<file path="src/rtl/mem_bus_master.sv">
// Avalon-MM master for one load/store at a time: lane steering, load extension, bounded wait.
// Optional feature macro: MEM_BUS_ALIGN_CHECK_EN (reject misaligned half/word requests).
module mem_bus_master #(
  parameter int unsigned ADDR_WIDTH = 32,
  parameter int unsigned TIMEOUT    = 256
) (
  input  logic                  clk,
  input  logic                  reset,
  input  logic                  req_i,
  input  logic                  wen_i,
  input  logic [1:0]            size_i,
  input  logic                  signed_i,
  input  logic [ADDR_WIDTH-1:0] addr_i,
  input  logic [31:0]           wdata_i,
  output logic [31:0]           rdata_o,
  output logic                  stall_o,
  output logic                  done_o,
  output logic                  err_o,
  output logic [ADDR_WIDTH-1:0] address,
  output logic                  write,
  output logic                  read,
  input  logic                  waitrequest,
  output logic [31:0]           writedata,
  output logic [3:0]            byteenable,
  input  logic [31:0]           readdata
);
  localparam int unsigned CNT_W = (TIMEOUT > 0) ? $clog2(TIMEOUT + 1) : 1;

  typedef enum logic [1:0] {S_IDLE, S_ACCESS, S_DONE} state_t;

  state_t                r_state, w_state_n;
  logic                  r_wen, w_wen_n;
  logic [1:0]            r_size, w_size_n;
  logic                  r_sgn, w_sgn_n;
  logic [1:0]            r_lane, w_lane_n;
  logic [ADDR_WIDTH-1:0] r_addr, w_addr_n;
  logic [3:0]            r_be, w_be_n;
  logic [31:0]           r_wd, w_wd_n;
  logic                  r_read, w_read_n;
  logic                  r_write, w_write_n;
  logic [CNT_W-1:0]      r_cnt, w_cnt_n;
  logic                  r_done, w_done_n;
  logic                  r_err, w_err_n;
  logic [31:0]           r_rdata, w_rdata_n;

  logic [3:0]            w_be_req;
  logic [31:0]           w_wd_req;
  logic                  w_misalign;
  logic [7:0]            w_rd_byte;
  logic [15:0]           w_rd_half;
  logic [31:0]           w_load;
  logic [CNT_W-1:0]      w_cnt_inc;

`ifdef MEM_BUS_ALIGN_CHECK_EN
  assign w_misalign = ((size_i == 2'b01) & addr_i[0]) | (size_i[1] & (|addr_i[1:0]));
`else
  assign w_misalign = 1'b0;
`endif

  // Lane steering of the incoming request; low address bits beyond the size are ignored.
  always_comb begin
    w_be_req = 4'b1111;
    w_wd_req = wdata_i;
    case (size_i)
      2'b00: begin
        w_be_req = 4'b0001 << addr_i[1:0];
        w_wd_req = {24'b0, wdata_i[7:0]} << {addr_i[1:0], 3'b000};
      end
      2'b01: begin
        w_be_req = 4'b0011 << {addr_i[1], 1'b0};
        w_wd_req = {16'b0, wdata_i[15:0]} << {addr_i[1], 4'b0000};
      end
      default: ;
    endcase
  end

  assign w_rd_byte = readdata[{r_lane, 3'b000} +: 8];
  assign w_rd_half = readdata[{r_lane[1], 4'b0000} +: 16];

  // Extract the addressed lane from readdata and extend it.
  always_comb begin
    w_load = readdata;
    case (r_size)
      2'b00:   w_load = {{24{r_sgn & w_rd_byte[7]}}, w_rd_byte};
      2'b01:   w_load = {{16{r_sgn & w_rd_half[15]}}, w_rd_half};
      default: ;
    endcase
  end

  assign w_cnt_inc = r_cnt + CNT_W'(1);

  // Next-state and next-output logic.
  always_comb begin
    w_state_n = r_state;
    w_wen_n   = r_wen;
    w_size_n  = r_size;
    w_sgn_n   = r_sgn;
    w_lane_n  = r_lane;
    w_addr_n  = r_addr;
    w_be_n    = r_be;
    w_wd_n    = r_wd;
    w_read_n  = r_read;
    w_write_n = r_write;
    w_cnt_n   = r_cnt;
    w_done_n  = 1'b0;
    w_err_n   = 1'b0;
    w_rdata_n = r_rdata;
    case (r_state)
      S_IDLE: begin
        if (req_i) begin
          w_wen_n  = wen_i;
          w_size_n = size_i;
          w_sgn_n  = signed_i;
          w_lane_n = addr_i[1:0];
          if (w_misalign) begin
            w_state_n = S_DONE;
            w_done_n  = 1'b1;
            w_err_n   = 1'b1;
            w_rdata_n = '0;
          end else begin
            w_state_n = S_ACCESS;
            w_addr_n  = {addr_i[ADDR_WIDTH-1:2], 2'b00};
            w_be_n    = w_be_req;
            w_wd_n    = w_wd_req;
            w_read_n  = ~wen_i;
            w_write_n = wen_i;
            w_cnt_n   = '0;
          end
        end
      end
      S_ACCESS: begin
        if (r_read | r_write) begin
          if (!waitrequest) begin
            w_state_n = S_DONE;
            w_read_n  = 1'b0;
            w_write_n = 1'b0;
            w_done_n  = 1'b1;
            w_rdata_n = r_wen ? 32'd0 : w_load;
          end else if (TIMEOUT != 0) begin
            w_cnt_n = w_cnt_inc;
            // Last permitted wait cycle: strobes drop, abort follows next cycle.
            if (w_cnt_inc == CNT_W'(TIMEOUT)) begin
              w_read_n  = 1'b0;
              w_write_n = 1'b0;
            end
          end
        end else begin
          w_state_n = S_DONE;
          w_done_n  = 1'b1;
          w_err_n   = 1'b1;
          w_rdata_n = '0;
        end
      end
      S_DONE: w_state_n = S_IDLE;
      default: w_state_n = S_IDLE;
    endcase
  end

  always_ff @(posedge clk or posedge reset) begin
    if (reset) begin
      r_state <= S_IDLE;
      r_wen   <= 1'b0;
      r_size  <= 2'b00;
      r_sgn   <= 1'b0;
      r_lane  <= 2'b00;
      r_addr  <= '0;
      r_be    <= 4'b0000;
      r_wd    <= 32'd0;
      r_read  <= 1'b0;
      r_write <= 1'b0;
      r_cnt   <= '0;
      r_done  <= 1'b0;
      r_err   <= 1'b0;
      r_rdata <= 32'd0;
    end else begin
      r_state <= w_state_n;
      r_wen   <= w_wen_n;
      r_size  <= w_size_n;
      r_sgn   <= w_sgn_n;
      r_lane  <= w_lane_n;
      r_addr  <= w_addr_n;
      r_be    <= w_be_n;
      r_wd    <= w_wd_n;
      r_read  <= w_read_n;
      r_write <= w_write_n;
      r_cnt   <= w_cnt_n;
      r_done  <= w_done_n;
      r_err   <= w_err_n;
      r_rdata <= w_rdata_n;
    end
  end

  assign stall_o    = (r_state == S_ACCESS) | ((r_state == S_IDLE) & req_i);
  assign done_o     = r_done;
  assign err_o      = r_err;
  assign rdata_o    = r_rdata;
  assign address    = r_addr;
  assign read       = r_read;
  assign write      = r_write;
  assign byteenable = r_be;
  assign writedata  = r_wd;

endmodule

</file>
<file path="config.mk">
export PLATFORM = ihp-sg13g2
export DESIGN_NAME = mem_bus_master
export DESIGN_NICKNAME = d
export VERILOG_FILES = /design/src/rtl/mem_bus_master.sv
export SDC_FILE = /design/constraint.sdc
export NUM_CORES = 1
export LEC_CHECK = 0
export ABC_AREA = 1
export BUFFER_PORTS_ARGS = -buffer_cell sg13g2_buf_1
export CORE_MARGIN = 30
export CORE_UTILIZATION = 52
export CTS_CLUSTER_SIZE = 6
export DETAILED_ROUTE_END_ITERATION = 6
export GPL_TIMING_DRIVEN = 0
export PLACE_DENSITY = 0.87
export SYNTH_ARGS = -nofsm -noshare
export SYNTH_HDL_FRONTEND = slang
export SYNTH_SLANG_ARGS = --single-unit
</file>
<file path="constraint.sdc">
create_clock -name clk -period 4.06 [get_ports clk]
set_input_delay 0.812 -clock clk [delete_from_list [all_inputs] [get_ports clk]]
set_output_delay 0.812 -clock clk [all_outputs]
set_load 0.01 [all_outputs]
</file>
==> metrics.md, run 1 <==
| Metric | Value |
|---|---|
| Number of CTS-inserted buffers | `between 40 and 50` |
| DR vias | `5488` |
| Port Buf Inserts | `approximately 210` |
| Share of cells above drive strength 1 | `9.59%` |
| Max_slew headroom | `86.4%` |
| R2R Path End | `writedata[4]` |
| CP delay by family, top | `buffers and inverters` |
| Switching Share | `between 20% and 30%` |
| DIE WIDTH | `about 200 um` |
| F_max | `roughly 350 MHz` |
| CTS tree | `built` |
| Lkg Pwr | `0.480 uW` |
| Final WL | `28500 um` |
| Crit-path most repeated cell | `buf_1` |
| First-pass GRT wire length | `between 40000 and 50000 um` |
| Top cells by area, synth | `dfrbpq_1, nand2_1, mux2_1, o21ai_1, inv_1` |
| Core Region | `0.0197 sq mm` |
| CP endpoint kind | `primary output` |
| Clk Latency, worst-skew pair | `360 ps` |
| Global-route usage over all layers | `under 10%` |
| Synth top area share | `between 50% and 60%` |
| Post-synthesis compound-gate area fraction | `between 10% and 20%` |
| Worst-case clock skew | `9.15 ps` |
| Final global-route overflow total | `0` |
| Worst Tran Pin Value | `around 340 ps` |
| Post-Syn Area per Cell | `around 16 sq um` |
| Worst setup path endpoint | `stall_o` |
| Hold buffer count at CTS | `0` |
| Critical path depth in cells | `10` |
| Cell Int Power | `between 4000 and 5000 uW` |
| DRC | `0` |
| Combinational family with the most area after synthesis | `simple AND/OR/NAND/NOR gates` |
| Dominant synthesized flop cell | `dfrbpq_1` |
| Slowest-stage cell, CP | `buf_1` |
| Clock-pin slew on the worst setup and hold paths | `around 20 ps` |
| Xor/xnor cell area share of the yosys netlist | `0%` |
| Run status | `finished, violations left` |
| Clk pwr share | `~29%` |
| CTS root buffer | `buf_8` |
| # diodes | `0` |
| Clock Sinks | `between 100 and 150` |
| WHS Path Cells | `2` |
| Synth Warn # | `1` |
| CP startpoint kind | `primary input` |
| Tmin final | `~2800 ps` |
| Largest net degree at the start of global routing | `17` |
| Critical Path Source | `req_i` |
| Register-to-register setup slack | `2480 ps` |
| WP data required | `around 3300 ps` |
| Hold Crit Class | `reg2reg` |
| FP Rows | `37` |
| Nets | `around 1000` |
| # H-tree levels | `5` |
| Switch Pwr | `1470 uW` |
| Sequential share of power | `45.1%` |
| Most frequent cells in the layout | `buf_1, nand2_1, dfrbpq_1, inv_1, o21ai_1` |
| Vias in the first global route | `5607` |
| Final setup vio count | `0` |
| Seq/Total Area, Yosys | `about 56%` |
| Tcrit/Tclk final | `between 60% and 70%` |
| Drt wl/cell | `around 30 um` |
| Antenna violations before repair | `0` |
| Synthesized instance count | `between 600 and 700` |
| Maxcap violations | `0` |
| CTS resizes | `0` |
| Well Taps | `0` |
| Layout area overhead | `32.7%` |
| Critical path peak fanout | `8` |
| Die height | `around 200 um` |
| RSZ-0062 raised after global routing | `no` |
| Postcts setup bufs | `0` |
| Pins over their fanout limit | `1` |
| Kind of critical path | `in2out` |
| CTS Buffer Depth | `3` |
| Worst path cell trace | `buf_1 -> nand3_1 -> buf_1 -> buf_4 -> buf_1 -> buf_2 -> buf_1 -> buf_1 -> nand2_1 -> buf_1` |
| VDD IR max | `7.31 mV` |
| Routability congestion estimate | `slightly above 0.6` |
| Final ANT Viol Nets | `0` |
| Crit path DAT | `~2000 ps` |
| P per Cell Area | `approximately 400 mW/mm^2` |
| Synth cell types | `27` |
| Area share of and/or/nand/nor cells after synthesis | `between 20% and 30%` |
| Leading cell type in the layout, fill and taps excluded | `buf_1` |
| Post-detail-place hpwl | `23100 um` |
| Initial Util | `52.7%` |
| Hold path start | `rdata_o[18]` |
| Failing checks | `fanout limit` |
| I/O pin count | `around 210` |
| R2R depth | `11` |
| Slew Viols, Final | `0` |
| Critical path buffer and inverter count | `8` |
| Drt first pass iters | `5` |
| Synth area leader | `dfrbpq_1` |
| Via/cell ratio | `between 5 and 6` |
| Worst r2r src | `r_state[0]` |
| CP peak stage delay | `240 ps` |
| Setup_tns | `0 ps` |
| Mapped Area | `around 0.010 sq mm` |
| Number of instances in the placed design | `891` |
| Comb pwr share | `roughly a quarter` |
| Final hold violation count | `0` |
| Initial DRC count | `~350` |
| FF+latch count, synth | `119` |
| Post-synthesis mux area share | `under 10%` |
| Die area | `about 0.04 sq mm` |
| Post-Layout Cell Count | `roughly 950` |
how the worst min path moves through the flow:
| stage | end | slack, ps |
|---|---|---|
| final | rdata_o[18] | 290 |
| after global routing | writedata[15] | 300 |
| after CTS | byteenable[3] | 290 |
| after detailed placement | byteenable[3] | 280 |
| after global placement | r_cnt[1] | 270 |
| after floorplan | r_cnt[1] | 260 |
worst reg2reg max path, delay by kind of cell, from the launching register on:
kind / cells / stage delay, ps
buffers and inverters: 8 / 1100
DFF: 1 / 190
and+or+nand+nor: 2 / 120
AOI/OAI and AO/OA: 1 / 50
power by group through the flow:
stage	Combinational (uW)	Sequential (uW)	Clock, uW
4_1_cts	1430	2500	1640
3_5_place_dp	1420	2500	0
3_3_place_gp	1330	2510	0
2_1_floorplan	712	2590	0
6_report	1410	2500	1630
5_1_grt	1570	2540	1700
metrics by stage:
stage / total power (uW) / hold slack (ps) / utilization [%] / instance area (sq um) / setup slack [ps]
after detailed placement: 3920 / 280 / 62.1 / 12300 / 1260
final: 5540 / 287 / 70.0 / 13800 / 1240
after CTS: 5560 / 288 / 70.0 / 13800 / 1260
after global placement: 3840 / 272 / 60.3 / 11900 / 237
after global routing: 5810 / 299 / 70.0 / 13800 / 1140
after floorplan: 3310 / 262 / - / 10400 / 1000
area by class of cell:
class	instances	area, sq um
clock inverters	9	49.0
tie cells	2	14.5
fillers	903	5930
flip-flops and latches	119	5830
inverters	75	417
multi-input cells	409	3800
repair buffers	254	1840
clock buffers	49	1500
plain buffers	32	350
flip-flops by register name (all words and copies together), names as in the netlist:
name	flops
r_size	2
r_wen	1
r_cnt	9
r_sgn	1
address	30
r_state	2
byteenable	4
err_o	1
read	1
r_lane	2
done_o	1
write	1
rdata_o	32
writedata	32
metal layers:
metal   vias to the layer above  wire, um  track usage, %
Metal5                        -        13               0
Metal4                        2      1030           0.144
Metal3                      170     13700            16.0
Metal2                     2530     13800            21.8
Metal1                     2786         -               -
Yosys cell counts (all sizes together), types with 4 or more instances:
cell and number:
a21oi 28, a221oi 4, a22oi 24, buf 32, dfrbpq 119, inv 75, mux2 34, nand2 169
nand2b 7, nand3 24, nor2 36, nor2b 10, nor3 15, o21ai 55
kinds of logic (layout without fill, tap and decap cells):
| group | Yosys count | after routing |
|---|---|---|
| and+or+nand+nor | 263 | 263 |
| DFF | 119 | 119 |
| AOI/OAI and AO/OA | 112 | 112 |
| buffers and inverters | 107 | 419 |
| muxes | 34 | 34 |
| other | 1 | 2 |
Power figures use the tool's default switching activity.
==> run 2, diff against run 1 <==
==> constraint.sdc (replaced) <==
create_clock -name clk -period 2.8 [get_ports clk]
set_input_delay 0.56 -clock clk [delete_from_list [all_inputs] [get_ports clk]]
set_output_delay 0.56 -clock clk [all_outputs]
set_load 0.01 [all_outputs]
==> metrics.md, run 2 (synthesis results as in run 1) <==
| Metric | Value |
|---|---|
| Run status | `finished, violations left (unchanged)` |
| Failing checks | `fanout limit (unchanged)` |
| CTS tree | `built (unchanged)` |
| Tmin final | `approximately 2300 ps` |
| CP endpoint kind | `primary output (unchanged)` |
| Maxcap violations | `0 (unchanged)` |
| Initial DRC count | `338 (was 345)` |
| Vias in the first global route | `5527 (was 5607)` |
| DRC | `0 (unchanged)` |
| Core Region | `0.0197 sq mm (unchanged)` |
| Metal4 WL | `1140 um (was 1030 um)` |
| Hold buffer count at CTS | `0 (unchanged)` |
| CTS resizes | `0 (unchanged)` |
| Most frequent cells in the layout | `buf_1, nand2_1, dfrbpq_1, inv_1, o21ai_1 (unchanged)` |
| Worst r2r src | `r_state[0] (unchanged)` |
| Port Buf Inserts | `205 (unchanged)` |
| Via/cell ratio | `5.71 (was 5.78)` |
| R2R Path End | `writedata[3] (was writedata[4])` |
| Hold Slack | `286 ps (was 287 ps)` |
| Die height | `201 um (unchanged)` |
| Fillers | `915 (was 903)` |
| # diodes | `0 (unchanged)` |
| Hold path endpoint | `writedata[12] (was rdata_o[18])` |
| Kind of critical path | `in2out (unchanged)` |
| Crit-path most repeated cell | `buf_1 (unchanged)` |
| Number of CTS-inserted buffers | `49 (unchanged)` |
| Max_slew headroom | `86.6% (was 86.4%)` |
| Critical path peak fanout | `8 (unchanged)` |
| Routability congestion estimate | `0.612 (was 0.613)` |
| Final WL | `28300 um (was 28500 um)` |
| Lkg Pwr | `0.474 uW (was 0.480 uW)` |
| Crit path DAT | `1760 ps (was 2010 ps)` |
| Clock Sinks | `119 (unchanged)` |
| Worst Tran Pin Value | `336 ps (was 341 ps)` |
| I/O pin count | `209 (unchanged)` |
| WP data required | `2240 ps (was 3250 ps)` |
| Drt first pass iters | `5 (unchanged)` |
| Postcts setup bufs | `0 (unchanged)` |
| Drt wl/cell | `29.8 um (was 30.0 um)` |
| F_max | `432 MHz` |
| Antenna violations before repair | `0 (unchanged)` |
| Tcrit/Tclk final | `between 80% and 90%` |
| Setup_tns | `0 ps (unchanged)` |
| CP peak stage delay | `240 ps (about the same)` |
| WHS Path Cells | `2 (unchanged)` |
| FP Rows | `37 (unchanged)` |
| Final ANT Viol Nets | `0 (unchanged)` |
| Hold Crit Class | `reg2reg (unchanged)` |
| Post-detail-place hpwl | `22900 um (was 23100 um)` |
| Register area | `0.00583 sq mm (unchanged)` |
| Slowest-stage cell, CP | `buf_1 (unchanged)` |
| CTS Buffer Depth | `3 (unchanged)` |
| Clk Latency, worst-skew pair | `370 ps (was 360 ps)` |
| # H-tree levels | `5 (unchanged)` |
| R2R depth | `11 (unchanged)` |
| VDD IR max | `6.92 mV (was 7.31 mV)` |
| Final hold violation count | `0 (unchanged)` |
| Global-route usage over all layers | `9.28% (was 9.33%)` |
| Final setup vio count | `0 (unchanged)` |
| Final global-route overflow total | `0 (unchanged)` |
| RSZ-0062 raised after global routing | `no (unchanged)` |
| Worst-case clock skew | `11.3 ps (was 9.15 ps)` |
| Leading cell type in the layout, fill and taps excluded | `buf_1 (unchanged)` |
| P per Cell Area | `581 mW/mm^2 (was 401 mW/mm^2)` |
| Layout area overhead | `32.7% (about the same)` |
| Nets | `1046 (unchanged)` |
| First-pass GRT wire length | `40900 um (was 41600 um)` |
| CP startpoint kind | `primary input (unchanged)` |
| Die area | `0.0406 sq mm (unchanged)` |
| Share of cells above drive strength 1 | `9.69% (was 9.59%)` |
| DR vias | `5419 (was 5488)` |
| Well Taps | `0 (unchanged)` |
| Multi-input logic area | `0.00380 sq mm (unchanged)` |
| Worst path cell trace | `buf_1 -> nand3_1 -> buf_1 -> buf_4 -> buf_1 -> buf_2 -> buf_1 -> buf_1 -> nand2_1 -> buf_1 (unchanged)` |
| DRT Metal2 WL | `13300 um (was 13800 um)` |
| DIE WIDTH | `201 um (unchanged)` |
| CTS root buffer | `buf_8 (unchanged)` |
| Pins over their fanout limit | `1 (unchanged)` |
| Initial Util | `52.7% (unchanged)` |
| Hold path start | `writedata[12] (was rdata_o[18])` |
| Largest net degree at the start of global routing | `17 (unchanged)` |
| Clock-pin slew on the worst setup and hold paths | `20 ps (about the same)` |
| Register-to-register setup slack | `1210 ps (was 2480 ps)` |
| Slew Viols, Final | `0 (unchanged)` |
| Routed wl Metal3 | `13800 um (was 13700 um)` |
-- run 2: changes by cell type in the layout (fill, tap and decap cells not counted) --
cell	delta
inv_2	+1
inv_1	-1
-- run 2: cell type report --
cell class	count	area share, %
multi-input cells	409	27.5
clock buffers	49	10.9
repair buffers	254	13.3
flip-flops and latches	119	42.2
plain buffers	32	2.54
tie cells	2	0.105
clock inverters	9	0.355
inverters	75	3.03
-- run 2: power breakdown --
part / switching (uW) / internal, uW
registers: 252 / 3370
logic: 1210 / 823
clock network: 666 / 1700
total: 2130 / 5890
-- run 2: how the worst max path moves through the flow --
stage / startpoint / end / slack [ps]
after floorplan: reset / address[10] / 990
after global placement: reset / rdata_o[22] / 550
after detailed placement: req_i / stall_o / 490
after CTS: req_i / stall_o / 480
after global routing: req_i / stall_o / 370
final: req_i / stall_o / 480
-- run 2: metrics by stage --
stage	total power (uW)	instances	utilization, %	cell area [sq um]	setup slack [ps]
after floorplan	4780	637	-	10400	989
after global placement	5550	842	60.3	11900	546
after detailed placement	5680	891	62.1	12300	485
after CTS	8080	949	70.0	13800	480
after global routing	8420	949	70.0	13800	369
final	8030	949	70.0	13800	484
-- run 2: worst max-delay path: cells and delay by family --
kind                   cells  cell delay (ps)
AND/OR/NAND/NOR            2              130
buffers and inverters      8             1060
-- run 2: metal layers --
| metal | global-route usage (%) | up-vias | part of all wire [%] |
|---|---|---|---|
| Metal1 | - | 2786 | - |
| Metal2 | 21.5 | 2453 | 47 |
| Metal3 | 16.0 | 180 | 49 |
| Metal4 | 0.200 | 0 | 4.0 |
| Metal5 | 0 | - | 0 |
==> run 3, diff against run 2 <==
--- a/config.mk
+++ b/config.mk
@@ -5,14 +5,14 @@
 export SDC_FILE = /design/constraint.sdc
 export NUM_CORES = 1
 export LEC_CHECK = 0
-export ABC_AREA = 1
+export ABC_AREA = 0
 export BUFFER_PORTS_ARGS = -buffer_cell sg13g2_buf_1
 export CORE_MARGIN = 30
-export CORE_UTILIZATION = 52
+export CORE_UTILIZATION = 46
 export CTS_CLUSTER_SIZE = 6
 export DETAILED_ROUTE_END_ITERATION = 6
 export GPL_TIMING_DRIVEN = 0
-export PLACE_DENSITY = 0.87
+export PLACE_DENSITY = 0.82
 export SYNTH_ARGS = -nofsm -noshare
 export SYNTH_HDL_FRONTEND = slang
 export SYNTH_SLANG_ARGS = --single-unit
==> constraint.sdc (replaced) <==
create_clock -name clk -period 1.9 [get_ports clk]
set_input_delay 0.38 -clock clk [delete_from_list [all_inputs] [get_ports clk]]
set_output_delay 0.38 -clock clk [all_outputs]
set_load 0.01 [all_outputs]
==> metrics.md, run 3 <==
| Metric | Value |
|---|---|
| Run status | `finished, violations left (unchanged)` |
| Failing checks | `fanout limit (unchanged)` |
| Die area | `0.0429 sq mm (was 0.0406 sq mm)` |
| Combinational family with the most area after synthesis | `simple AND/OR/NAND/NOR gates (unchanged)` |
| CTS tree | `built (unchanged)` |
| WP data required | `2110 ps (was 2240 ps)` |
| Post-detail-place hpwl | `23000 um (was 22900 um)` |
| Pins over their fanout limit | `1 (unchanged)` |
| Drt first pass iters | `5 (unchanged)` |
| Clock-pin slew on the worst setup and hold paths | `20 ps (about the same)` |
| Critical Path Source | `r_state[1] (was req_i)` |
| Clock Sinks | `119 (unchanged)` |
| Slowest-stage cell, CP | `dfrbpq_1 (was buf_1)` |
| P per Cell Area | `884 mW/mm^2 (was 581 mW/mm^2)` |
| DRC | `0 (unchanged)` |
| Final ANT Viol Nets | `0 (unchanged)` |
| Postcts setup bufs | `0 (unchanged)` |
| Final setup vio count | `0 (unchanged)` |
| Most frequent cells in the layout | `buf_1, dfrbpq_1, a22oi_1, nand2_1 (was buf_1, nand2_1, dfrbpq_1, inv_1, o21ai_1)` |
| FF+latch count, synth | `119 (unchanged)` |
| CP endpoint kind | `flop (was primary output)` |
| I/O pin count | `209 (unchanged)` |
| F_max | `about 600 MHz` |
| Post-Syn Area per Cell | `18.7 sq um (was 16.4 sq um)` |
| DRT Metal2 WL | `12600 um (was 13300 um)` |
| Clk pwr share | `29.4% (was 29.5%)` |
| Core Region | `0.0210 sq mm (was 0.0197 sq mm)` |
| Max_slew headroom | `86.6% (about the same)` |
| Total Power | `11800 uW (was 8030 uW)` |
| First-pass GRT wire length | `40700 um (was 40900 um)` |
| Post-synthesis compound-gate area fraction | `13.6% (was 10.5%)` |
| Vias in the first global route | `5330 (was 5527)` |
| CP startpoint kind | `flop (was primary input)` |
| Post-synthesis mux area share | `7.30% (was 5.93%)` |
| Number of CTS-inserted buffers | `49 (unchanged)` |
| Leading cell type in the layout, fill and taps excluded | `buf_1 (unchanged)` |
| Tcrit/Tclk final | `around 87%` |
| Xor/xnor cell area share of the yosys netlist | `0.876% (was 0%)` |
| Hold buffer count at CTS | `0 (unchanged)` |
| Via/cell ratio | `6.08 (was 5.71)` |
| Tmin final | `~1700 ps` |
| Port Buf Inserts | `204 (was 205)` |
| Layout area overhead | `33.9% (was 32.7%)` |
| # diodes | `0 (unchanged)` |
| Critical path peak fanout | `8 (unchanged)` |
| Critical path buffer and inverter count | `7 (was 8)` |
| Hold path start | `addr_i[19] (was writedata[12])` |
| Seq/Total Area, Yosys | `58.6% (was 56.0%)` |
| CTS Buffer Depth | `3 (unchanged)` |
| Antenna violations before repair | `0 (unchanged)` |
| Final Util | `63.4% (was 70.0%)` |
| Worst r2r src | `r_state[1] (was r_state[0])` |
| Clk Latency, worst-skew pair | `360 ps (was 370 ps)` |
| Final worst slack | `244 ps (was 484 ps)` |
| Initial Util | `47.3% (was 52.7%)` |
| Setup_tns | `0 ps (unchanged)` |
| Routability congestion estimate | `0.623 (was 0.612)` |
| RSZ-0062 raised after global routing | `no (unchanged)` |
| Dominant synthesized flop cell | `dfrbpq_1 (unchanged)` |
| Synth top area share | `58.6% (was 56.0%)` |
| Slew Viols, Final | `0 (unchanged)` |
| CP delay by family, top | `buffers and inverters (unchanged)` |
| Cell Int Power | `8720 uW (was 5890 uW)` |
| Worst path cell trace | `buf_8 -> buf_1 -> nor2b_1 -> nand2_1 -> buf_2 -> buf_2 -> buf_1 -> buf_2 -> buf_1 -> nand2_1 -> o21ai_1 (was buf_1 -> nand3_1 -> buf_1 -> buf_4 -> buf_1 -> buf_2 -> buf_1 -> buf_1 -> nand2_1 -> buf_1)` |
| Die height | `207 um (was 201 um)` |
| Switch Pwr | `3060 uW (was 2130 uW)` |
| Final WL | `28500 um (was 28300 um)` |
| DP Worst Slack | `223 ps (was 485 ps)` |
| CP peak stage delay | `180 ps (was 240 ps)` |
| Lkg Pwr | `0.586 uW (was 0.474 uW)` |
| CTS resizes | `0 (unchanged)` |
| Global-route usage over all layers | `8.67% (was 9.28%)` |
| Top cells by area, synth | `dfrbpq_1, mux2_1, a22oi_1, nand2_1, o21ai_1 (was dfrbpq_1, nand2_1, mux2_1, o21ai_1, inv_1)` |
| Comb pwr share | `25.1% (was 25.4%)` |
| Drt wl/cell | `34.0 um (was 29.8 um)` |
| Commonest cells in the netlist | `dfrbpq_1, a22oi_1, nand2_1 (was nand2_1, dfrbpq_1, inv_1)` |
| Post-Place Cell Area | `0.0118 sq mm (was 0.0123 sq mm)` |
| Nets | `937 (was 1046)` |
| Largest net degree at the start of global routing | `17 (unchanged)` |
| Crit path DAT | `1860 ps (was 1760 ps)` |
| Final global-route overflow total | `0 (unchanged)` |
| Initial DRC count | `349 (was 338)` |
| Worst-case clock skew | `4.70 ps (was 11.3 ps)` |
| Synth Warn # | `1 (unchanged)` |
| Mapped Area | `0.00995 sq mm (was 0.0104 sq mm)` |
| # H-tree levels | `5 (unchanged)` |
| FP Rows | `38 (was 37)` |
| Routed wl Metal3 | `15000 um (was 13800 um)` |
| DIE WIDTH | `207 um (was 201 um)` |
| Maxcap violations | `0 (unchanged)` |
| Most frequent cell after synthesis | `dfrbpq_1 (was nand2_1)` |
| Worst Tran Pin Value | `336 ps (about the same)` |
| Area share of and/or/nand/nor cells after synthesis | `14.1% (was 20.1%)` |
| Metal4 WL | `779 um (was 1140 um)` |
| VDD IR max | `10.2 mV (was 6.92 mV)` |
| Sequential share of power | `45.5% (was 45.2%)` |
| Final Instance Area | `0.0133 sq mm (was 0.0138 sq mm)` |
| Synth area leader | `dfrbpq_1 (unchanged)` |
| Fillers | `1012 (was 915)` |
| Final hold violation count | `0 (unchanged)` |
| Share of cells above drive strength 1 | `9.40% (was 9.69%)` |
| CTS root buffer | `buf_8 (unchanged)` |
| Synth cell types | `33 (was 27)` |
| Synthesized instance count | `531 (was 636)` |
| Switching Share | `26.0% (was 26.6%)` |
| Well Taps | `0 (unchanged)` |
| Hold Crit Class | `in2reg (was reg2reg)` |
| Kind of critical path | `reg2reg (was in2out)` |
| DR vias | `5106 (was 5419)` |
## run 3: logic make-up (layout without fill, tap and decap cells)
| kind of cell | count (synthesis) | after routing |
|---|---|---|
| AOI/OAI and AO/OA | 132 | 132 |
| xor gates and xnor gates | 6 | 6 |
| other | 1 | 2 |
| muxes | 40 | 40 |
| buffers and inverters | 72 | 380 |
| DFF | 119 | 119 |
| and+or+nand+nor | 161 | 161 |
## run 3: worst paths after layout
kind	end	slack, ps	cells after the start
setup / recovery	writedata[15]	240	11
hold / removal	address[19]	210	2
setup reg to reg	writedata[15]	240	11
hold reg to reg	rdata_o[13]	280	2
max in group asynchronous	rdata_o[11]	910	5
min in group asynchronous	write	390	3
## run 3: worst register-to-register path, delay by kind of cell (launching register included)
kind | cells | stage delay, ps
AOI/OAI and AO/OA | 1 | 80
buffers and inverters | 7 | 970
DFF | 1 | 180
and+or+nand+nor | 3 | 290
## run 3: cell type report
class / count / area (sq um) / share of cell area (%)
Tie cell: 2 / 14.5 / 0.109
Multi-Input combinational cell: 339 / 3570 / 26.8
Inverter: 32 / 176 / 1.32
Clock buffer: 49 / 1500 / 11.3
Timing Repair Buffer: 250 / 1810 / 13.6
Clock inverter: 9 / 49.0 / 0.368
Sequential cell: 119 / 5830 / 43.7
Buffer: 40 / 367 / 2.75
## run 3: per-stage QoR
stage	std cells	hold WS, ps
global route	840	185
floorplan	532	270
finish	840	212
CTS	840	192
global placement	736	271
detailed placement	782	275
## run 3: layer usage
metal   GRT usage [%]  share of wire [%]  vias up
Metal1              -                  -     2569
Metal2           18.4                 44     2364
Metal3           16.3                 53      161
Metal4         0.0824                2.7       12
Metal5              0               0.40        -
## run 3: power groups by stage
stage / registers [uW] / clock network [uW] / logic [uW]
floorplan: 5520 / 0 / 1470
global placement: 5340 / 0 / 2780
detailed placement: 5350 / 0 / 2950
CTS: 5360 / 3490 / 2970
global route: 5430 / 3620 / 3230
finish: 5360 / 3470 / 2960
